$ cat config.mk
export PLATFORM = asap7
export DESIGN_NAME = ts_module_core
export DESIGN_NICKNAME = d
export VERILOG_FILES = /design/src/rtl/ts_module_core.sv
export SDC_FILE = /design/constraint.sdc
export NUM_CORES = 1
export LEC_CHECK = 0
export BUFFER_PORTS_ARGS = -buffer_cell BUFx2_ASAP7_75t_R
export CAP_MARGIN = 20
export CORE_ASPECT_RATIO = 0.75
export CORE_MARGIN = 1
export CORE_UTILIZATION = 45
export CORNER = WC
export CTS_CLUSTER_SIZE = 25
export DETAILED_ROUTE_END_ITERATION = 6
export GPL_TIMING_DRIVEN = 0
export MAX_ROUTING_LAYER = M5
export PLACE_DENSITY = 0.8
export SLEW_MARGIN = 30
export SYNTH_ARGS = -nofsm -noshare
export SYNTH_HDL_FRONTEND = slang
export SYNTH_SLANG_ARGS = --single-unit
$ cat constraint.sdc
# times in ps, capacitances in fF
create_clock -name clock -period 680 [get_ports clock]
set_input_delay 68 -clock clock [delete_from_list [all_inputs] [get_ports clock]]
set_output_delay 68 -clock clock [all_outputs]
set_load 2 [all_outputs]
$ cat src/rtl/ts_module_core.sv
// ts_module_core: programmable timebase generator.
// Divides clock into one-cycle tick pulses, counts ticks in a wrapping
// timestamp with a sticky overflow flag, and optionally snapshots the
// timestamp on request.
// Optional feature macro: TS_MODULE_CAPTURE_EN (capture logic present when
// defined; otherwise capture is ignored and cap_value/cap_valid read 0).
module ts_module_core #(
  parameter int CNT_W       = 32,
  parameter int DIV_W       = 16,
  parameter int DEFAULT_DIV = 10
) (
  input  logic             clock,
  input  logic             reset,
  input  logic             enable,
  input  logic             div_load,
  input  logic [DIV_W-1:0] div_value,
  input  logic             capture,
  input  logic             clear_ovf,
  output logic             tick,
  output logic [CNT_W-1:0] ts_count,
  output logic             overflow,
  output logic [CNT_W-1:0] cap_value,
  output logic             cap_valid
);

  logic [DIV_W-1:0] div_reg;
  logic [DIV_W-1:0] pre_reg;
  logic [DIV_W-1:0] div_eff;
  logic             terminal;
  logic             advance;
  logic             wrap;

  // A programmed divider of zero behaves like a divide-by-one.
  assign div_eff  = (div_reg == '0) ? DIV_W'(1) : div_reg;
  assign terminal = (pre_reg == div_eff - DIV_W'(1));
  // A load restarts the period, so it masks a coinciding terminal count.
  assign advance  = enable && !div_load && terminal;
  assign wrap     = advance && (ts_count == {CNT_W{1'b1}});

  // Divider register, prescaler, tick pulse and timestamp counter.
  always_ff @(posedge clock) begin
    if (reset) begin
      div_reg  <= DIV_W'(DEFAULT_DIV);
      pre_reg  <= '0;
      tick     <= 1'b0;
      ts_count <= '0;
    end else if (div_load) begin
      div_reg <= div_value;
      pre_reg <= '0;
      tick    <= 1'b0;
    end else if (enable) begin
      if (terminal) begin
        pre_reg  <= '0;
        tick     <= 1'b1;
        ts_count <= ts_count + CNT_W'(1);
      end else begin
        pre_reg <= pre_reg + DIV_W'(1);
        tick    <= 1'b0;
      end
    end else begin
      tick <= 1'b0;
    end
  end

  // Sticky overflow: a wrap on the same edge as a clear keeps the flag set.
  always_ff @(posedge clock) begin
    if (reset) begin
      overflow <= 1'b0;
    end else if (wrap) begin
      overflow <= 1'b1;
    end else if (clear_ovf) begin
      overflow <= 1'b0;
    end
  end

`ifdef TS_MODULE_CAPTURE_EN
  // Snapshot the timestamp as seen before this edge's increment.
  always_ff @(posedge clock) begin
    if (reset) begin
      cap_value <= '0;
      cap_valid <= 1'b0;
    end else begin
      cap_valid <= capture;
      if (capture) begin
        cap_value <= ts_count;
      end
    end
  end
`else
  logic unused_capture;
  assign unused_capture = capture;
  assign cap_value      = '0;
  assign cap_valid      = 1'b0;
`endif

endmodule

### Yosys cells after proc, flatten, opt, wreduce, memory -nomap -nowiden

Index checks and enable logic that the tools add are counted.

* mux-type cells: 5
* magnitude comparators: 0
* add/sub/neg operators: 3
* reductions and logical operators: 9
* multiply operators: 0
* divide/modulo/power cells: 0
* eq/ne operators: 2
* bitwise gates (word level): 2
* shift operators: 0

Operators with widths (count)
* $add 32x1->32 const B: 1
* $eq 32x32->1 const B: 1
* $mux 16: 2
* $add 16x1->16 const B: 1
* $eq 16x16->1: 1
* $logic_not 16->1: 1
* $sub 16x1->16 const B: 1
* $logic_and 1x1->1: 3
* $mux 1: 3
* $reduce_and 3->1: 1
* $reduce_or 3->1: 1
* $not 1->1: 2
* $reduce_bool 2->1: 1
* $reduce_or 2->1: 1
* $logic_not 1->1: 1

* bits in latches: 0
* memory bits (writable): 0
* output and inout bits: 67
* memories: 0
* memory bits (read-only): 0
* register bits: 66
* word-level logic and storage cells: 26
* input bits: 22

### Depth between registers and ports, before layout

Gate-level depths: netlist (run 1).

* depth in word-level cells: 7
* depth in mapped cells: 13
* gate-level depth less buffers: 8

### Worst setup path after synthesis (run 1)

OpenSTA, ideal clock, no wires.

* kind: register to register
* start point: reg ts_count[0]
* end point: reg ts_count[27]
* slack: -9.4 ps
* path buffers: 2
* data arrival time: 659.4 ps
* stages on the path, launching flop included: 11
* setup time: 30.0 ps
* period minus slack after synthesis: 689.4 ps
* data required time: 650.0 ps
* path through: DFFHQNx1 OR5x1 BUFx3 OR4x1 BUFx3 OR3x1 OR5x1 OR3x1 OR3x1 OR4x1 NAND2x1

* longest elaborated chain between the ends: 1

RTL lines
* start: declaration: line 20 `output logic [CNT_W-1:0] ts_count,`
* start signal: assignment: line 55 `ts_count <= ts_count + CNT_W'(1);`
* $add 32x1->32: line 55

No other way between the ends.
A chain may end at the register's enable or synchronous reset.

### Worst setup path after layout (run 1)

* start point: reg ts_count[3]
* end point: reg overflow

* longest elaborated chain between the ends: 3
* elaborated cells between the ends (all ways): 4
* those cells by class: eq/ne: 1; mux: 1; reduce/logical: 2

RTL lines
* $eq 32x32->1 (*): line 38 `assign wrap = advance && (ts_count == {CNT_W{1'b1}});`
* $logic_and 1x1->1 (*): line 38
* $mux 1 / $reduce_bool 2->1 (equally long branches)
* end signal: assignment: line 68 `overflow <= 1'b0;`
* end signal: assignment: line 70 `overflow <= 1'b1;`
* end signal: assignment: line 72 `overflow <= 1'b0;`
* end: declaration: line 21 `output logic overflow,`

Mark *: on every way between the ends. The rest lies on a longest branch, timed or not.

==> reports/results.txt, run 1 <==
CTS Buf Count = 9
Pwr Density = 2550 nW/um^2
Clock Latency Late Sink = 90 ps
wire length per cell = 1.91 um
Worst Hold Class = in2reg
Clock Sinks = 66
RSZ-0062 raised after global routing = yes
ranking of synthesized cells by area = DFFHQNx1 (30%), BUFx2 (8.2%), NAND2x1 (6.5%), INVx1 (3.8%), OR3x1 (3.8%)
Post-Synthesis Cells = 534
first-pass GRT wire length = 2.24 mm
total power = 194 uW
Synth cell types = 34
R2R Path Start = ts_count[3]
io pins = 89
Avg Inst Size Synth = 0.120 um^2
Hold Buf Count CTS = 0
slack of the critical path = 10.7 ps
Tmin final = 669 ps
Die ar. = 195 um^2
kind of critical path = reg2reg
Post-DP Area = 71.5 um^2
Core Footprint = 137 um^2
Clock power frac = 32.8%
Setup violations, final = 0
number of diodes = 0
net load switching power = 50.8 uW
GRT Total Usage = 11.5%
sequential share of power = 47.9%
Initial Utilization = 46.8%
worst-path maximum fanout = 9
Synth-to-Final Area Change = 18.7%
Post-synth top cells = BUFx2 (72), DFFHQNx1 (66), INVx1 (56)
share of layout cells above drive strength 1 = 40.2%
status = complete, no violations
standard-cell row count = 37
CTS H-Tree Depth = 3
mapped cell area = 64.1 um^2
clock tree buffer depth = 2
HPWL after detailed placement = 1.08 mm
Seq cells post-synth = 66
fraction of registers with async set/reset = 0%
Placement Setup Slack = -54.8 ps
combinational share of power = 19.4%
Post-DRT Antenna Nets = 0
fin nets = 680
flop2flop setup slack = 11 ps
Slew HR = 62.9%
CTS tree = built
vias per cell = 6.97
VDD IR max = 0.00106 V
count leader, synth = BUFx2
CP required = 746 ps
internal power = 142 uW
drt drc = 0
top cell type's share of synthesized area = 30.0%
Crit. Startpoint = ts_count[3]
placed cell count = 692
Starting DRT DRC Count = 118
fin cells = 736
total grt overflow = 0
Final Cell Area = 76.2 um^2
Final period util = 98.4%
Routability Congestion = 0.665
Layout Skew = 5.92 ps
Die H = 12.3 um
final hold slack = 13.6 ps
Critical Path Source Type = register
Pre-antenna DRT Iters = 4
die width = 15.8 um
Peak Freq = 1490 MHz
vias in the first global route = 4854
measured slew at the worst slew-check pin = 119 ps
Worst-path clk slew = 32 ps
pin count of the biggest net entering global routing = 11
Worst Hold Launch = clear_ovf
final hold viol count = 0
crit end category = register
Most used DFF post-synth = DFFHQNx1
register area share after synthesis = 30.0%
cell type with the largest total area after synthesis = DFFHQNx1
Critical Path AT = 736 ps
number of port buffers = 52
max-slew violation count = 0
Synthesis Warnings = 1
Routed WL = 1.41 mm
maxcap violations = 0
Root Buffer = BUFx4
max reg flops = 32
Leakage = 965 nW
sw frac = 26.2%
vias after detailed routing = 5129
==> placed cells by master (no fill, tap or decap), types with 2 or more instances in the layout <==
cell type | netlist | routed
AND2x2 | 9 | 9
AND3x1 | 27 | 24
AND3x2 | 1 | 2
AND3x4 | 0 | 2
AND4x1 | 23 | 22
AND5x1 | 9 | 8
AO211x2 | 3 | 3
AO21x1 | 22 | 22
AO221x1 | 4 | 4
AO31x2 | 4 | 4
AOI211x1 | 3 | 3
AOI21x1 | 7 | 7
AOI221x1 | 3 | 3
BUFx10 | 0 | 2
BUFx2 | 72 | 146
BUFx3 | 5 | 9
BUFx4 | 0 | 9
BUFx4f | 0 | 3
BUFx6f | 0 | 3
DFFHQNx1 | 66 | 66
INVx1 | 56 | 56
NAND2x1 | 48 | 47
NAND3x1 | 9 | 9
NOR2x1 | 11 | 11
NOR3x1 | 4 | 4
OA211x2 | 18 | 18
OA21x2 | 8 | 8
OAI21x1 | 12 | 12
OR2x2 | 14 | 14
OR3x1 | 28 | 26
OR3x2 | 0 | 2
OR4x1 | 22 | 22
OR5x1 | 15 | 15
TIELOx1 | 1 | 33
XNOR2x2 | 15 | 15
XOR2x2 | 11 | 11
==> worst max-delay path: stages, from the launching register on <==
cell      delay [ps]
DFFHQNx1          88
OR5x1             78
BUFx3             37
OR4x1             64
BUFx6f            36
OR3x1             53
OR5x1             81
OR3x2             65
OR3x1             53
OR4x1             67
AOI21x1           20
==> metal layers <==
metal	routed length (um)	GRT usage (%)	up-vias
M1	-	-	2052
M2	561	21.0	2683
M3	647	17.0	330
M4	151	2.99	64
M5	47	1.99	0
M6	0	-	0
M7	0	-	-
==> final timing paths <==
| kind | endpoint | cells after the start |
|---|---|---|
| worst min-delay path | overflow | 3 |
| worst max-delay path | overflow | 10 |
| worst max register to register | overflow | 10 |
| worst min register to register | ts_count[7] | 1 |
==> logic make-up after synthesis <==
| group | synth area share, % |
|---|---|
| simple gates | 33.6 |
| buf+inv | 12.7 |
| compound gates | 17.1 |
| flops | 30.0 |
| xor+xnor | 6.50 |
| other cells | 0.0682 |
==> through the flow <==
stage	TNS (ps)	util [%]
floorplan	-6.08	-
global placement	-884	52.2
detailed placement	-1111	52.2
CTS	0	55.1
global route	-16.6	55.6
finish	0	55.6
==> what timing repair did <==
| item | CTS | global route |
|---|---|---|
| setup buffers | 25 | 5 |
| setup endpoints to repair | 38 | 32 |
| gates resized for setup | 13 | 6 |
| pin swaps | 3 | 5 |
| cloned | 0 | 0 |
==> power by group through the flow <==
stage	Combinational, mW	Sequential [mW]	Clock (mW)
floorplan	0.0287	0.0971	0
global placement	0.0324	0.0974	0
detailed placement	0.0329	0.0975	0
CTS	0.0368	0.0929	0.0642
global route	0.0392	0.0929	0.0676
finish	0.0376	0.0929	0.0636
==> area by class of cell <==
type | instances | area, um^2
Fill cell | 674 | 60.9
Tap cell | 74 | 2.16
Timing Repair Buffer | 82 | 6.07
Clock buffer | 14 | 1.59
Tie cell | 33 | 1.44
Inverter | 56 | 2.45
Buffer | 76 | 5.89
Multi-Input combinational cell | 334 | 37.2
Clock inverter | 1 | 0.0729
Sequential cell | 66 | 19.2
Power figures use the tool's default switching activity.
==> run 2, diff against run 1 <==
--- a/config.mk
+++ b/config.mk
@@ -14,8 +14,10 @@
 export CTS_CLUSTER_SIZE = 25
 export DETAILED_ROUTE_END_ITERATION = 6
 export GPL_TIMING_DRIVEN = 0
+export HOLD_SLACK_MARGIN = 2.0
 export MAX_ROUTING_LAYER = M5
 export PLACE_DENSITY = 0.8
+export REMOVE_ABC_BUFFERS = 1
 export SLEW_MARGIN = 30
 export SYNTH_ARGS = -nofsm -noshare
 export SYNTH_HDL_FRONTEND = slang
==> reports/results.txt, run 2 (same netlist as run 1, synthesis figures left out) <==
slack of the critical path = 14.9 ps (+4.21 ps)
Post-DRT Antenna Nets = 0 (unchanged)
Starting DRT DRC Count = 144 (+22%)
Peak Freq = 1500 MHz (+0.63%)
measured slew at the worst slew-check pin = 207 ps (+88.7 ps)
die width = 15.8 um (unchanged)
Initial Utilization = 46.8% (unchanged)
HPWL after detailed placement = 960 um (-11%)
Critical Path Source Type = register
fin cells = 683 (-7.2%)
Final period util = 97.8% (-0.62 points)
number of diodes = 0 (unchanged)
Worst Hold Class = in2reg
Tmin final = 665 ps (-4.21 ps)
share of layout cells above drive strength 1 = 36.3% (-3.9 points)
Routability Congestion = 0.640 (-3.8%)
fin nets = 626 (-7.9%)
Core Footprint = 137 um^2 (unchanged)
Clock Latency Late Sink = 94 ps (+4 ps)
number of port buffers = 54 (+3.8%)
final hold slack = 20.4 ps (+6.79 ps)
kind of critical path = reg2reg
vias after detailed routing = 4960 (-3.3%)
wire length per cell = 1.92 um (+0.26%)
first-pass GRT wire length = 2.08 mm (-7.5%)
CTS tree = built
max-slew violation count = 0 (unchanged)
VDD IR max = 0.00111 V (+5.3%)
Critical Path AT = 734 ps (-2 ps)
pin count of the biggest net entering global routing = 21 (+10)
Clock Sinks = 66 (unchanged)
most common cell after layout, fill and taps aside = BUFx2
worst stage delay on the critical path = 97 ps (+8 ps)
io pins = 89 (unchanged)
GRT Total Usage = 10.7% (-0.79 points)
clock tree buffer depth = 2 (unchanged)
maxcap violations = 0 (unchanged)
Die ar. = 195 um^2 (unchanged)
status = complete, no violations
drt drc = 0 (unchanged)
Worst-path clk slew = 36 ps (+3 ps)
Layout Skew = 7.45 ps (+1.53 ps)
CTS H-Tree Depth = 3 (unchanged)
Placement Setup Slack = -150 ps (-95.0 ps)
max reg flops = 32 (unchanged)
crit end category = register
placed cell count = 625 (-9.7%)
Pwr Density = 2950 nW/um^2 (+16%)
crit path cell chain = OR4x1 > OR5x1 > OR3x1 > OR5x1 > OR3x2 > OR3x1 > OR4x1 > AOI21x1
standard-cell row count = 37 (unchanged)
fillers = 686 (+1.8%)
CTS Buf Count = 9 (unchanged)
vias per cell = 7.26 (+4.2%)
Leakage = 879 nW (-8.9%)
total grt overflow = 0 (unchanged)
Synth-to-Final Area Change = 13.4%
Setup violations, final = 0 (unchanged)
most frequent cells in the layout = BUFx2 (91), DFFHQNx1 (62), INVx1 (54)
worst-path maximum fanout = 6 (-3)
CP required = 749 ps (+3 ps)
Pre-antenna DRT Iters = 4 (unchanged)
final hold viol count = 0 (unchanged)
Root Buffer = BUFx4
vias in the first global route = 4532 (-6.6%)
Slew HR = 35.2% (-28 points)
Die H = 12.3 um (unchanged)
Routed WL = 1.31 mm (-7.0%)
slowest cell on the critical path = DFFHQNx1
-- run 2: cell count changes in the layout (fill, tap and decap cells not counted), moves of 4 or more --
cell      before  now
BUFx2        146   91
AND4x1        22   17
DFFHQNx2       0    4
AND4x2         1    6
DFFHQNx1      66   62
-- run 2: area by class of cell --
class                      count  area, um^2  area share (%)
clock buffer                  13        2.20            3.03
tap                           74        2.16            2.97
multi-input combinational    334        36.9            50.7
tie                           33        1.44            1.98
clock inverter                 3       0.248           0.341
sequential                    66        19.3            26.5
inverter                      56        2.48            3.41
timing repair buffer         104        8.06            11.1
-- run 2: path summary, 6_finish.rpt --
| check | depth (start not counted) | end | slack [ps] | from |
|---|---|---|---|---|
| worst max-delay path | 8 | overflow | 15 | ts_count[9] |
| worst min-delay path | 2 | div_reg[13] | 20 | div_value[13] |
| worst max register to register | 8 | overflow | 15 | ts_count[9] |
| worst min register to register | 1 | ts_count[7] | 92 | ts_count[7] |
-- run 2: metal layers --
layer  vias up  routed length [um]  GRT usage [%]
M4          57                 129           2.91
M3         328                 602           15.4
M2        2630                 531           19.6
M6           0                   0              -
M7           -                   0              -
M1        1945                   -              -
M5           0                  47           2.40
-- run 2: critical path: cells and delay by family, from the launching register on --
family,cells,cell delay (ps)
AO/OA/AOI/OAI,1,20
AND/OR/NAND/NOR,7,520
flip-flops,1,97
-- run 2: what timing repair did --
item | in CTS | in global routing
setup endpoints to repair | 47 | 8
endpoints found under the hold margin | 0 | 1
gates resized for setup | 13 | 2
hold buffers | 0 | 1
setup buffers | 37 | 5
pin swaps | 7 | 5
-- run 2: stage by stage --
stage	cell area (um^2)	total power, mW	util [%]	setup TNS [ps]
3_3_place_gp	65.9	0.125	48.1	-5363
5_1_grt	72.8	0.220	53.1	-0.830
3_5_place_dp	67.0	0.125	48.9	-3508
6_report	72.8	0.215	53.1	0
4_1_cts	72.4	0.214	52.8	0
2_1_floorplan	59.9	0.120	-	-2085
-- run 2: power by group --
group	internal [mW]	leakage, nW	switching (mW)	total (mW)
Combinational	0.0147	658	0.0177	0.0331
Sequential	0.0917	174	0.00132	0.0932
Clock	0.0529	47.0	0.0353	0.0883
Total	0.159	879	0.0544	0.215
